$ cat src/rtl/rast_pkg.sv
// ============================================================================
// Module : rast_pkg
// Brief  : Shared rasterizer types, defaults, tile alignment helper and walker states
// Rev    : 1.0 initial release
// ============================================================================
`default_nettype none

package rast_pkg;

  localparam int RAST_CW   = 16;
  localparam int RAST_ZW   = 18;
  localparam int TILE_SIZE = 2;

  typedef logic [RAST_CW-1:0] coord_t;
  typedef logic [RAST_ZW-1:0] fix_t;

  typedef enum logic [1:0] {
    IDLE = 2'd0,
    WALK = 2'd1,
    DONE = 2'd2
  } walk_state_t;

  function automatic coord_t align_down(input coord_t coord, input int unsigned size);
    return coord & ~coord_t'(size - 1);
  endfunction

endpackage

`default_nettype wire

$ cat src/rtl/tile_walker.sv
// ============================================================================
// Module : tile_walker
// Brief  : Walks a bounding box in SIZE x SIZE aligned tiles, one origin per handshake.
//          Optional macro TILE_WALKER_SERPENTINE_EN: odd rows run right to left.
// Rev    : 1.0 initial release
// ============================================================================
`default_nettype none

module tile_walker
  import rast_pkg::*;
#(
  parameter int SIZE = TILE_SIZE,
  parameter int CW   = RAST_CW,
  parameter int ZW   = RAST_ZW
) (
  input  logic          clk,
  input  logic          rst,
  input  logic          cmd_valid,
  output logic          cmd_ready,
  input  logic [CW-1:0] cmd_xmin,
  input  logic [CW-1:0] cmd_ymin,
  input  logic [CW-1:0] cmd_xmax,
  input  logic [CW-1:0] cmd_ymax,
  input  logic [ZW-1:0] cmd_dzdx,
  input  logic [ZW-1:0] cmd_dzdy,
  input  logic [ZW-1:0] cmd_c,
  output logic          tile_valid,
  input  logic          tile_ready,
  output logic [CW-1:0] tile_x,
  output logic [CW-1:0] tile_y,
  output logic          tile_last,
  output logic [ZW-1:0] dzdx,
  output logic [ZW-1:0] dzdy,
  output logic [ZW-1:0] c,
  output logic          done
);

  localparam logic [CW-1:0] c_STEP = CW'(SIZE);

  walk_state_t r_state;
  walk_state_t w_state_nxt;

  logic [CW-1:0] r_xs, r_xe, r_ys, r_ye;
  logic [CW-1:0] r_x, r_y;
  logic [ZW-1:0] r_dzdx, r_dzdy, r_c;

  logic          w_empty;
  logic          w_hs;
  logic          w_at_row_end;
  logic          w_at_last;
  logic [CW-1:0] w_row_end;
  logic [CW-1:0] w_x_next;
  logic [CW-1:0] w_row_start;

  assign w_empty = (cmd_xmin > cmd_xmax) || (cmd_ymin > cmd_ymax);
  assign w_hs    = (r_state == WALK) && tile_ready;

`ifdef TILE_WALKER_SERPENTINE_EN
  logic r_odd;

  assign w_row_end   = r_odd ? r_xs : r_xe;
  assign w_x_next    = r_odd ? (r_x - c_STEP) : (r_x + c_STEP);
  // The row after an even row is odd and therefore starts from the right end.
  assign w_row_start = r_odd ? r_xs : r_xe;

  always_ff @(posedge clk) begin
    if (rst) begin
      r_odd <= 1'b0;
    end else if ((r_state == IDLE) && cmd_valid) begin
      r_odd <= 1'b0;
    end else if (w_hs && w_at_row_end && (r_y != r_ye)) begin
      r_odd <= ~r_odd;
    end
  end
`else
  assign w_row_end   = r_xe;
  assign w_x_next    = r_x + c_STEP;
  assign w_row_start = r_xs;
`endif

  // End detection compares against aligned ends only, so the top of the range never wraps.
  assign w_at_row_end = (r_x == w_row_end);
  assign w_at_last    = w_at_row_end && (r_y == r_ye);

  always_ff @(posedge clk) begin
    if (rst) begin
      r_state <= IDLE;
    end else begin
      r_state <= w_state_nxt;
    end
  end

  always_comb begin
    w_state_nxt = r_state;
    case (r_state)
      IDLE: if (cmd_valid) w_state_nxt = w_empty ? DONE : WALK;
      WALK: if (w_hs && w_at_last) w_state_nxt = DONE;
      DONE: w_state_nxt = IDLE;
      default: w_state_nxt = IDLE;
    endcase
  end

  always_ff @(posedge clk) begin
    if (rst) begin
      r_xs   <= '0;
      r_xe   <= '0;
      r_ys   <= '0;
      r_ye   <= '0;
      r_x    <= '0;
      r_y    <= '0;
      r_dzdx <= '0;
      r_dzdy <= '0;
      r_c    <= '0;
    end else if ((r_state == IDLE) && cmd_valid) begin
      r_xs   <= align_down(cmd_xmin, SIZE);
      r_xe   <= align_down(cmd_xmax, SIZE);
      r_ys   <= align_down(cmd_ymin, SIZE);
      r_ye   <= align_down(cmd_ymax, SIZE);
      r_x    <= align_down(cmd_xmin, SIZE);
      r_y    <= align_down(cmd_ymin, SIZE);
      r_dzdx <= cmd_dzdx;
      r_dzdy <= cmd_dzdy;
      r_c    <= cmd_c;
    end else if (w_hs) begin
      if (!w_at_row_end) begin
        r_x <= w_x_next;
      end else if (r_y != r_ye) begin
        r_x <= w_row_start;
        r_y <= r_y + c_STEP;
      end
    end
  end

  assign cmd_ready  = (r_state == IDLE);
  assign tile_valid = (r_state == WALK);
  assign tile_last  = tile_valid && w_at_last;
  assign done       = (r_state == DONE);
  assign tile_x     = r_x;
  assign tile_y     = r_y;
  assign dzdx       = r_dzdx;
  assign dzdy       = r_dzdy;
  assign c          = r_c;

endmodule

`default_nettype wire

$ cat config.mk
export PLATFORM = asap7
export DESIGN_NAME = tile_walker
export DESIGN_NICKNAME = d
export VERILOG_FILES = /design/src/rtl/rast_pkg.sv /design/src/rtl/tile_walker.sv
export SDC_FILE = /design/constraint.sdc
export NUM_CORES = 1
export LEC_CHECK = 0
export ABC_AREA = 1
export BUFFER_PORTS_ARGS = -buffer_cell BUFx2_ASAP7_75t_R
export CAP_MARGIN = 20
export CORE_MARGIN = 1.5
export CORE_UTILIZATION = 50
export CORNER = TC
export CTS_CLUSTER_SIZE = 30
export DETAILED_ROUTE_END_ITERATION = 12
export PLACE_DENSITY = 0.72
export SYNTH_ARGS = -nofsm -noshare
export SYNTH_HDL_FRONTEND = slang
export SYNTH_SLANG_ARGS = --single-unit
$ cat constraint.sdc
# times in ps, capacitances in fF
create_clock -name clk -period 404 [get_ports clk]
set_input_delay 80.8 -clock clk [delete_from_list [all_inputs] [get_ports clk]]
set_output_delay 80.8 -clock clk [all_outputs]
set_load 3 [all_outputs]
==> results by group, run 1 <==
Run status
  – Status: finished, final reports clean

Place
  – Placed Cells: 1,233
  – Detailed placer's ending HPWL: 1.945 mm
  – Setup WS pre-CTS: 34.92 ps
  – Post-DP Area: 131.3 sq um
  – I/O Buffers: 209
  – Final Wtd Congestion: 0.5328

Synth
  – Sequential area share after synthesis: 0.3308
  – Mean Syn Cell Area: 0.1213 sq um
  – Ys Warns: 1
  – Most area-consuming cells after synthesis: DFFHQNx1 (33%), OA21x2 (12%), AOI21x1 (9.6%), XOR2x2 (6.2%), NAND2x1 (5.8%)
  – Synth Instances: 952
  – Synth unique cells: 30
  – Post-synth top area share: 0.3308
  – XOR/XNOR Fraction of Synth Area: 0.08775
  – Synth area leader: DFFHQNx1
  – Async S/R FF share, synth: 0
  – Synth top cells by count: INVx1 (152), OA21x2 (137), DFFHQNx1 (131)
  – Main synth FF type: DFFHQNx1
  – Cell with the most instances after synthesis: INVx1
  – Post-synthesis compound-gate area fraction: 0.2981
  – Simple-gate share of the synthesized area: 0.1769
  – Yosys reg bits: 131
  – Mapped Area: 115.5 sq um
  – Combinational family with the most area after synthesis: compound AO/OA/AOI/OAI gates
  – Adder-Cell Fraction of Synth Area: 0.01136

CTS
  – Clock tree buffer depth: 2
  – Worst-path clk slew: 15 ps
  – Clock Root Buffer: BUFx4
  – Clk Latency, worst-skew pair: 84 ps
  – Post-CTS Hold Buffers: 0
  – CTS tree: done
  – H-tree depth: 4
  – CTS buffer count: 17
  – Clock sink total: 131

Worst setup path
  – Crit-path leading delay family: simple AND/OR/NAND/NOR gates
  – FF-to-FF Start: tile_x[7]
  – CP max FO: 3
  – Setup crit start: tile_x[7]
  – Crit path arrival time: 311 ps
  – Setup CP Type: flip-flop to primary output
  – Setup crit end kind: primary output
  – WP depth: 8
  – Critical Path Most Common Cell: NOR2x1
  – Startpoint Class: flip-flop
  – WP buf/inv: 1
  – Critical Path Slowest Stage Cell: DFFHQNx1
  – RR Endpoint: tile_y[11]
  – Worst-case reg-to-reg path depth: 11
  – Worst Setup EP: tile_last
  – Max incr delay on CP: 64 ps
  – Reg2Reg Setup Slack: 20 ps
  – Critical path, cell by cell: XOR2x2, NOR2x1, NAND2x1, NOR2x1, NAND2x2, NOR2x1, AND2x2, BUFx3
  – WP data required: 323 ps

Die
  – Core footprint: 225.3 sq um
  – Die width: 18.20 microns
  – Num rows: 55
  – Io pins: 212
  – Die Height: 18.20 microns
  – Initial core utilization: 0.5125
  – Die Area: 331.1 sq um

STA
  – Max_slew headroom: 0.2221
  – Final Skew: 5.451 ps
  – Post-route setup TNS: 0 ps
  – Achievable Freq: 2551 MHz
  – Setup violators final: 0
  – Worst setup margin: 12.01 ps
  – Post-layout minimum cycle time: 392.0 ps
  – Worst-Margin Slew: 248.9 ps
  – Period Utilization, post-route: 0.9703
  – Final hold vios: 0
  – Max Slew Vio Count: 0

Job
  – Max-cap viol count: 0

Finish
  – Final core utilization: 0.6208
  – Post-route cell area: 139.9 sq um
  – Fin cells: 1,298
  – Nets: 1,298
  – Fillcell total: 1,262
  – Antenna cells: 0
  – Proportion of layout cells with a drive suffix above 1: 0.4377
  – Layout overhead on the synthesized area: 21.14%

Global routing
  – Grt M3 use: 0.1688
  – Total grt overflow: 0
  – Vias in the first global route: 7,920
  – Largest net degree at the start of global routing: 100
  – Gr busiest metal: M2
  – M4 usage: 0.02932
  – Grt M2 use: 0.2363
  – GR Util All Layers: 0.09502
  – First-pass GRT wire length: 4.036 mm

Power and ir drop
  – Worst vdd ir: 3.728 mV
  – Power Dens Cells: 9179 mW/mm^2
  – Leakage: 122.6 nW

Route
  – Vias per cell: 6.642
  – Routed len/inst: 2.040 microns
  – Routed WL: 2.648 mm
  – Starting DRT DRC Count: 129
  – Vias post-DR: 8,621
  – DR pass1 iterations: 4
  – Final ANT Viol Nets: 0
  – Residual DRC: 0

Worst hold path
  – Worst Hold Class: primary input to flip-flop
## repair_timing
item / in CTS / in global routing
endpoints found under the setup margin: 1 / 1
pin swaps: 1 / 1
setup buffers: 13 / 21
resized for setup: 1 / 1
## metal layers
layer | wire length (microns) | share of wire
M4 | 283 | 0.11
M5 | 121 | 0.046
M7 | 0 | 0
M3 | 1139 | 0.43
M2 | 1102 | 0.42
M6 | 0 | 0
## state kept, by name (all words and copies together), names as in the netlist
name     cells
r_ye        15
dzdx        18
tile_x      15
tile_y      15
r_xe        15
r_xs        15
dzdy        18
c           18
r_state      2
## area by class of cell
| type | instances | area (sq um) | area share |
|---|---|---|---|
| Clock buffer | 23 | 4.841 | 0.03460 |
| Tie cell | 2 | 0.08748 | 0.0006254 |
| Multi-Input combinational cell | 613 | 66.30 | 0.4739 |
| Inverter | 159 | 7.144 | 0.05107 |
| Sequential cell | 131 | 38.21 | 0.2732 |
| Clock inverter | 8 | 0.7290 | 0.005212 |
| Timing Repair Buffer | 252 | 19.36 | 0.1384 |
| Tap cell | 110 | 3.208 | 0.02293 |
## cells by family (layout without fill, tap and decap cells)
logic type      Yosys count  in the layout
flops                   131            131
other cells               1              2
xor+xnor                 63             63
simple gates            217            217
compound gates          323            323
buf+inv                 207            442
fa+ha+maj                10             10
## where the power goes
part | total (W) | switching, W | internal, W
clock | 0.000426 | 0.000166 | 0.000260
combinational | 0.000389 | 0.000207 | 0.000181
sequential | 0.000469 | 0.0000238 | 0.000445
## how the worst min path moves through the flow
stage | end | cells after the start | startpoint | slack, ps
2_1_floorplan | r_xe[15] | 1 | r_xe[15] | 53
3_3_place_gp | r_xe[15] | 1 | r_xe[15] | 55
3_5_place_dp | r_xe[15] | 1 | r_xe[15] | 55
4_1_cts | dzdx[1] | 2 | cmd_dzdx[1] | 18
5_1_grt | c[12] | 2 | cmd_c[12] | 16
6_report | c[12] | 2 | cmd_c[12] | 21
## per-stage QoR
stage | hold slack, ps | total power [W]
floorplan | 53.39 | 0.0007778
global placement | 54.74 | 0.0008560
detailed placement | 55.13 | 0.0008575
CTS | 18.50 | 0.001281
global route | 15.57 | 0.001320
finish | 20.85 | 0.001284
## cell usage in the layout, fill, tap and decap left out, drive strengths merged, types with 24 or more instances in the layout
| master | instances |
|---|---|
| INV | 167 |
| AOI21 | 95 |
| BUF | 275 |
| XOR2 | 47 |
| NAND2 | 80 |
| OA21 | 137 |
| NOR2 | 77 |
| AND3 | 24 |
| AO21 | 49 |
| DFFHQN | 131 |
| OAI21 | 34 |
Note: power is estimated with default switching activity, not from simulation.
==> run 2, diff against run 1 <==
- CELL_PAD_IN_SITES_DETAIL_PLACEMENT: unset -> 0
- CELL_PAD_IN_SITES_GLOBAL_PLACEMENT: unset -> 1
- CORE_UTILIZATION: 50 -> 42
- PLACE_DENSITY: 0.72 -> 0.78
==> run 2 against run 1 <==
Net effect: wire length grew 3.8%; sequential cell count is the same; setup slack got worse by 6.2 ps; final area fell by 0.21%; hold slack worse by 1.3 ps; total power increased by 0.12%; global-route usage decreased by 0.87 points; via count up 0.86%; critical path type unchanged; critical endpoint unchanged; largest cell class unchanged; largest power group unchanged.
==> results by group, run 2 (synthesis results as in run 1) <==
Run status
  – Status: finished, final reports clean (unchanged)

Worst setup path
  – Startpoint Class: flip-flop (unchanged)
  – Setup crit end kind: primary output (unchanged)
  – WP data required: 323 ps (about the same)
  – Critical Path Most Common Cell: NOR2x1 (unchanged)
  – Crit path arrival time: 317 ps (was 311 ps)
  – Critical path, cell by cell: XOR2x2, NOR2x1, NAND2x1, NOR2x1, NAND2x2, NOR2x1, AND2x2, BUFx6f (was XOR2x2, NOR2x1, NAND2x1, NOR2x1, NAND2x2, NOR2x1, AND2x2, BUFx3)
  – Critical Path Slowest Stage Cell: DFFHQNx1 (unchanged)
  – Max incr delay on CP: 65 ps (was 64 ps)
  – Setup CP Type: flip-flop to primary output (unchanged)
  – CP max FO: 4 (was 3)
  – Crit-path leading delay family: simple AND/OR/NAND/NOR gates (unchanged)
  – WP buf/inv: 1 (unchanged)

Route
  – Residual DRC: 0 (unchanged)
  – Final ANT Viol Nets: 0 (unchanged)
  – Vias post-DR: 8,695 (was 8,621)
  – Starting DRT DRC Count: 117 (was 129)
  – Routed WL: 2.749 mm (was 2.648 mm)
  – Vias per cell: 6.683 (was 6.642)
  – DR pass1 iterations: 4 (unchanged)
  – Routed len/inst: 2.113 microns (was 2.040 microns)
  – Routed M4 length: 263 microns (was 283 microns)
  – Wl on M2: 1.245 mm (was 1.102 mm)
  – M3 routed WL: 1.131 mm (was 1.139 mm)

Die
  – Core footprint: 267.7 sq um (was 225.3 sq um)
  – Initial core utilization: 0.4314 (was 0.5125)
  – Die width: 19.58 microns (was 18.20 microns)
  – Die Height: 19.58 microns (was 18.20 microns)
  – Io pins: 212 (unchanged)
  – Num rows: 60 (was 55)
  – Die Area: 383.4 sq um (was 331.1 sq um)

STA
  – Setup violators final: 0 (unchanged)
  – Achievable Freq: 2511 MHz (was 2551 MHz)
  – Worst setup margin: 5.778 ps (was 12.01 ps)
  – Post-layout minimum cycle time: 398.2 ps (was 392.0 ps)
  – Max Slew Vio Count: 0 (unchanged)
  – Period Utilization, post-route: 0.9857 (was 0.9703)
  – Final hold vios: 0 (unchanged)
  – RSZ-0062 raised after global routing: yes
  – Worst-Margin Slew: 280.2 ps (was 248.9 ps)
  – Final Skew: 6.091 ps (was 5.451 ps)
  – Max_slew headroom: 0.1243 (was 0.2221)

CTS
  – Clock sink total: 131 (unchanged)
  – Post-CTS Hold Buffers: 0 (unchanged)
  – H-tree depth: 4 (unchanged)
  – Clk Latency, worst-skew pair: 85 ps (was 84 ps)
  – CTS buffer count: 17 (unchanged)
  – Clock tree buffer depth: 2 (unchanged)
  – Clock Root Buffer: BUFx4 (unchanged)
  – Worst-path clk slew: 16 ps (was 15 ps)
  – CTS tree: done (unchanged)

Global routing
  – GR Util All Layers: 0.08629 (was 0.09502)
  – Largest net degree at the start of global routing: 100 (unchanged)
  – Vias in the first global route: 8,032 (was 7,920)
  – First-pass GRT wire length: 4.268 mm (was 4.036 mm)
  – Total grt overflow: 0 (unchanged)

Finish
  – Antenna cells: 0 (unchanged)
  – Commonest non-fill, non-tap cell in the layout: BUFx2 (unchanged)
  – Layout overhead on the synthesized area: 20.88% (was 21.14%)
  – Final core utilization: 0.5215 (was 0.6208)
  – Post-route cell area: 139.6 sq um (was 139.9 sq um)
  – Fillcell total: 1,476 (was 1,262)
  – Fin cells: 1,301 (was 1,298)
  – Nets: 1,290 (was 1,298)
  – Proportion of layout cells with a drive suffix above 1: 0.4344 (was 0.4377)
  – Most frequent cells in the layout: BUFx2 (210), INVx1 (151), OA21x2 (137) (was BUFx2 (209), INVx1 (151), OA21x2 (137))

Place
  – I/O Buffers: 209 (unchanged)
  – Final Wtd Congestion: 0.5443 (was 0.5328)
  – Setup WS pre-CTS: 41.26 ps (was 34.92 ps)
  – Post-DP Area: 131.9 sq um (was 131.3 sq um)
  – Placed Cells: 1,247 (was 1,233)
  – Detailed placer's ending HPWL: 2.049 mm (was 1.945 mm)

Power and ir drop
  – Leakage: 121.4 nW (was 122.6 nW)
  – Worst vdd ir: 4.320 mV (was 3.728 mV)
  – Power Dens Cells: 9210 mW/mm^2 (was 9179 mW/mm^2)

Worst hold path
  – Worst Hold Class: primary input to flip-flop (unchanged)

Job
  – Max-cap viol count: 0 (unchanged)
-- run 2: worst register-to-register path, stage delays in order, from the launching register on --
cell and delay [ps]:
DFFHQNx1 65, XOR2x2 43, NOR2x1 12, NAND2x1 15, NOR2x1 19, NAND2x2 19, BUFx3 19, BUFx3 26
OAI21x1 28, NAND2x2 46, INVx6 33, AO21x1 43, NOR2x1 13
-- run 2: what timing repair did --
item / in CTS / in global routing
resized for setup: 1 / 2
setup endpoints to repair: 1 / 1
setup buffers: 20 / 2
pin swaps: 1 / 4
-- run 2: stage by stage --
stage / hold WS [ps] / power [W] / setup TNS, ps
CTS: 16.52 / 0.001293 / 0
global route: 13.45 / 0.001325 / -15.17
finish: 19.58 / 0.001286 / 0
detailed placement: 55.20 / 0.0008598 / 0
global placement: 54.86 / 0.0008580 / 0
floorplan: 53.39 / 0.0007778 / 0
-- run 2: path summary, 6_finish.rpt --
check	from	endpoint	cells after the start	slack, ps
worst max-delay path	tile_x[14]	tile_last	8	6
worst max register to register	tile_x[14]	tile_x[1]	12	10
worst min register to register	r_xe[15]	r_xe[15]	1	55
worst min-delay path	cmd_dzdy[1]	dzdy[1]	2	20
-- run 2: cell type report --
cell class	count	area [sq um]	area share
clock buffers	24	4.913	0.03520
clock inverters	8	0.7144	0.005118
multi-input cells	613	66.30	0.4749
tie cells	2	0.08748	0.0006267
well taps	120	3.499	0.02507
inverters	159	7.144	0.05118
flip-flops and latches	131	38.21	0.2738
repair buffers	244	18.72	0.1341
-- run 2: power breakdown --
group	total, W	internal [W]	switching (W)
clock network	0.000431	0.000262	0.000169
registers	0.000470	0.000445	0.0000245
logic	0.000385	0.000180	0.000206
-- run 2: layer usage --
metal  GRT usage  part of all wire
M2        0.2211              0.45
M3        0.1479              0.41
M4       0.02992             0.096
M5       0.02721             0.040
M6             0                 0
M7             0                 0
==> run 3, diff against run 2 <==
- CORE_ASPECT_RATIO: unset -> 0.75
==> run 3 against run 2 <==
Net effect: sequential cell count stayed put; clock power is 0.9% higher; sequential power barely moved; non-clock buffer count up 1; critical endpoint unchanged.
==> results by group, run 3 (synthesis results as in run 1) <==
Run status
  – Status: finished, final reports clean (unchanged)

Power and ir drop
  – Sw frac: 0.3025 (was 0.3104)
  – Leakage: 121.6 nW (was 121.4 nW)
  – P_int: 0.0008986 W (was 0.0008865 W)
  – Sequential power share: 0.365 (about the same)
  – Combinational share of power: 0.298 (was 0.300)
  – Psw: 0.0003898 W (was 0.0003990 W)
  – Power Dens Cells: 9258 mW/mm^2 (was 9210 mW/mm^2)
  – Worst vdd ir: 3.622 mV (was 4.320 mV)
  – Clock share of power: 0.337 (was 0.335)

STA
  – Worst setup margin: 16.41 ps (was 5.778 ps)
  – Worst-Margin Slew: 187.2 ps (was 280.2 ps)
  – Final Skew: 5.220 ps (was 6.091 ps)
  – Max Slew Vio Count: 0 (unchanged)
  – Post-route setup TNS: 0 ps (unchanged)
  – Post-layout minimum cycle time: 387.6 ps (was 398.2 ps)
  – Max_slew headroom: 0.4150 (was 0.1243)
  – RSZ-0062 raised after global routing: no (was yes)
  – Achievable Freq: 2580 MHz (was 2511 MHz)
  – Final hold vios: 0 (unchanged)
  – Setup violators final: 0 (unchanged)
  – Period Utilization, post-route: 0.9594 (was 0.9857)

Worst setup path
  – Critical Path Slowest Stage Cell: DFFHQNx1 (unchanged)
  – Setup CP Type: flip-flop to primary output (unchanged)
  – WP data required: 323 ps (about the same)
  – Setup crit end kind: primary output (unchanged)
  – Critical Path Most Common Cell: NOR2x1 (unchanged)
  – Max incr delay on CP: 69 ps (was 65 ps)
  – WP buf/inv: 1 (unchanged)
  – CP max FO: 5 (was 4)
  – Worst-case reg-to-reg path depth: 11 (was 12)
  – Crit path arrival time: 307 ps (was 317 ps)
  – Crit-path leading delay family: simple AND/OR/NAND/NOR gates (unchanged)
  – WP depth: 7 (was 8)
  – Startpoint Class: flip-flop (unchanged)
  – Critical path, cell by cell: XOR2x2, OR3x1, NOR2x1, NAND2x2, NOR2x1, AND2x2, BUFx6f (was XOR2x2, NOR2x1, NAND2x1, NOR2x1, NAND2x2, NOR2x1, AND2x2, BUFx6f)

CTS
  – Clock tree buffer depth: 2 (unchanged)
  – Clock sink total: 131 (unchanged)
  – Clk Latency, worst-skew pair: 84 ps (was 85 ps)
  – CTS buffer count: 17 (unchanged)
  – Worst-path clk slew: 16 ps (about the same)
  – CTS tree: done (unchanged)
  – Clock Root Buffer: BUFx4 (unchanged)
  – H-tree depth: 4 (unchanged)

Global routing
  – Vias in the first global route: 7,913 (was 8,032)
  – First-pass GRT wire length: 4.280 mm (was 4.268 mm)
  – Total grt overflow: 0 (unchanged)
  – Largest net degree at the start of global routing: 65 (was 100)
  – GR Util All Layers: 0.08811 (was 0.08629)

Finish
  – Commonest non-fill, non-tap cell in the layout: BUFx2 (unchanged)
  – Antenna cells: 0 (unchanged)
  – Fillcell total: 1,487 (was 1,476)
  – Nets: 1,291 (was 1,290)
  – Most frequent cells in the layout: BUFx2 (212), INVx1 (151), OA21x2 (137) (was BUFx2 (210), INVx1 (151), OA21x2 (137))
  – Layout overhead on the synthesized area: 20.53% (was 20.88%)
  – Proportion of layout cells with a drive suffix above 1: 0.4357 (was 0.4344)

Die
  – Initial core utilization: 0.4302 (was 0.4314)
  – Die Height: 17.36 microns (was 19.58 microns)
  – Die Area: 384.5 sq um (was 383.4 sq um)
  – Io pins: 212 (unchanged)
  – Die width: 22.15 microns (was 19.58 microns)
  – Core footprint: 268.4 sq um (was 267.7 sq um)
  – Num rows: 52 (was 60)

Worst hold path
  – Worst Hold Class: primary input to flip-flop (unchanged)
  – Hold Crit Depth: 2 (unchanged)

Route
  – Routed WL: 2.779 mm (was 2.749 mm)
  – DR pass1 iterations: 3 (was 4)
  – Vias per cell: 6.714 (was 6.683)
  – Final ANT Viol Nets: 0 (unchanged)
  – Routed len/inst: 2.161 microns (was 2.113 microns)
  – Residual DRC: 0 (unchanged)
  – Starting DRT DRC Count: 140 (was 117)
  – Vias post-DR: 8,634 (was 8,695)

Place
  – Final Wtd Congestion: 0.5368 (was 0.5443)
  – I/O Buffers: 209 (unchanged)
  – Detailed placer's ending HPWL: 2.091 mm (was 2.049 mm)
  – Setup WS pre-CTS: 50.50 ps (was 41.26 ps)

Job
  – Max-cap viol count: 0 (unchanged)
## run 3: routing by layer
layer,wire [microns],GRT usage,up-vias
M1,-,-,3475
M2,1178,0.2127,4564
M3,1182,0.1521,439
M4,259,0.03760,156
M5,158,0.03309,0
M6,0,0,0
M7,0,0,-
## run 3: what timing repair did
action / in CTS / in global routing
hold buffers: 0 / 0
setup buffers: 15 / 9
gates resized for setup: 2 / 2
setup endpoints to repair: 1 / 1
pin swaps: 2 / 3
## run 3: final timing paths
check | from | endpoint | slack, ps
setup reg to reg | tile_y[1] | tile_y[13] | 48
hold reg to reg | r_xe[2] | r_xe[2] | 55
hold / removal | cmd_dzdx[5] | dzdx[5] | 20
setup / recovery | tile_x[2] | tile_last | 16
## run 3: final cells by class
class                           count  area, sq um  area share
Clock buffer                       28        5.380     0.03865
Clock inverter                      4       0.3208    0.002305
Inverter                          159        7.144     0.05133
Multi-Input combinational cell    613        66.30      0.4763
Sequential cell                   131        38.23      0.2747
Tap cell                          104        3.033     0.02179
Tie cell                            2      0.08748   0.0006285
Timing Repair Buffer              245        18.69      0.1343
## run 3: through the flow
stage,power (W),utilization,std cells,instance area (sq um),hold WS (ps)
6_report,0.001289,0.5186,1286,139.2,19.60
5_1_grt,0.001329,0.5186,1286,139.2,11.89
4_1_cts,0.001295,0.5154,1277,138.3,15.00
3_5_place_dp,0.0008592,0.4891,1230,131.3,56.32
3_3_place_gp,0.0008585,0.4891,1230,131.3,54.92
2_1_floorplan,0.0007778,-,953,115.5,53.39
## run 3: worst reg2reg max path: cells and delay by family, from the launching register on
family	cells	stage delay, ps
AND/OR/NAND/NOR	7	180
buffers and inverters	2	62
flip-flops	1	64
AO/OA/AOI/OAI	2	30
## run 3: power by group through the flow
stage               combinational (W)  clock, W  sequential, W
floorplan                    0.000295         0       0.000482
global placement             0.000373         0       0.000485
detailed placement           0.000374         0       0.000486
CTS                          0.000382  0.000441       0.000472
global route                 0.000404  0.000454       0.000472
finish                       0.000383  0.000435       0.000470
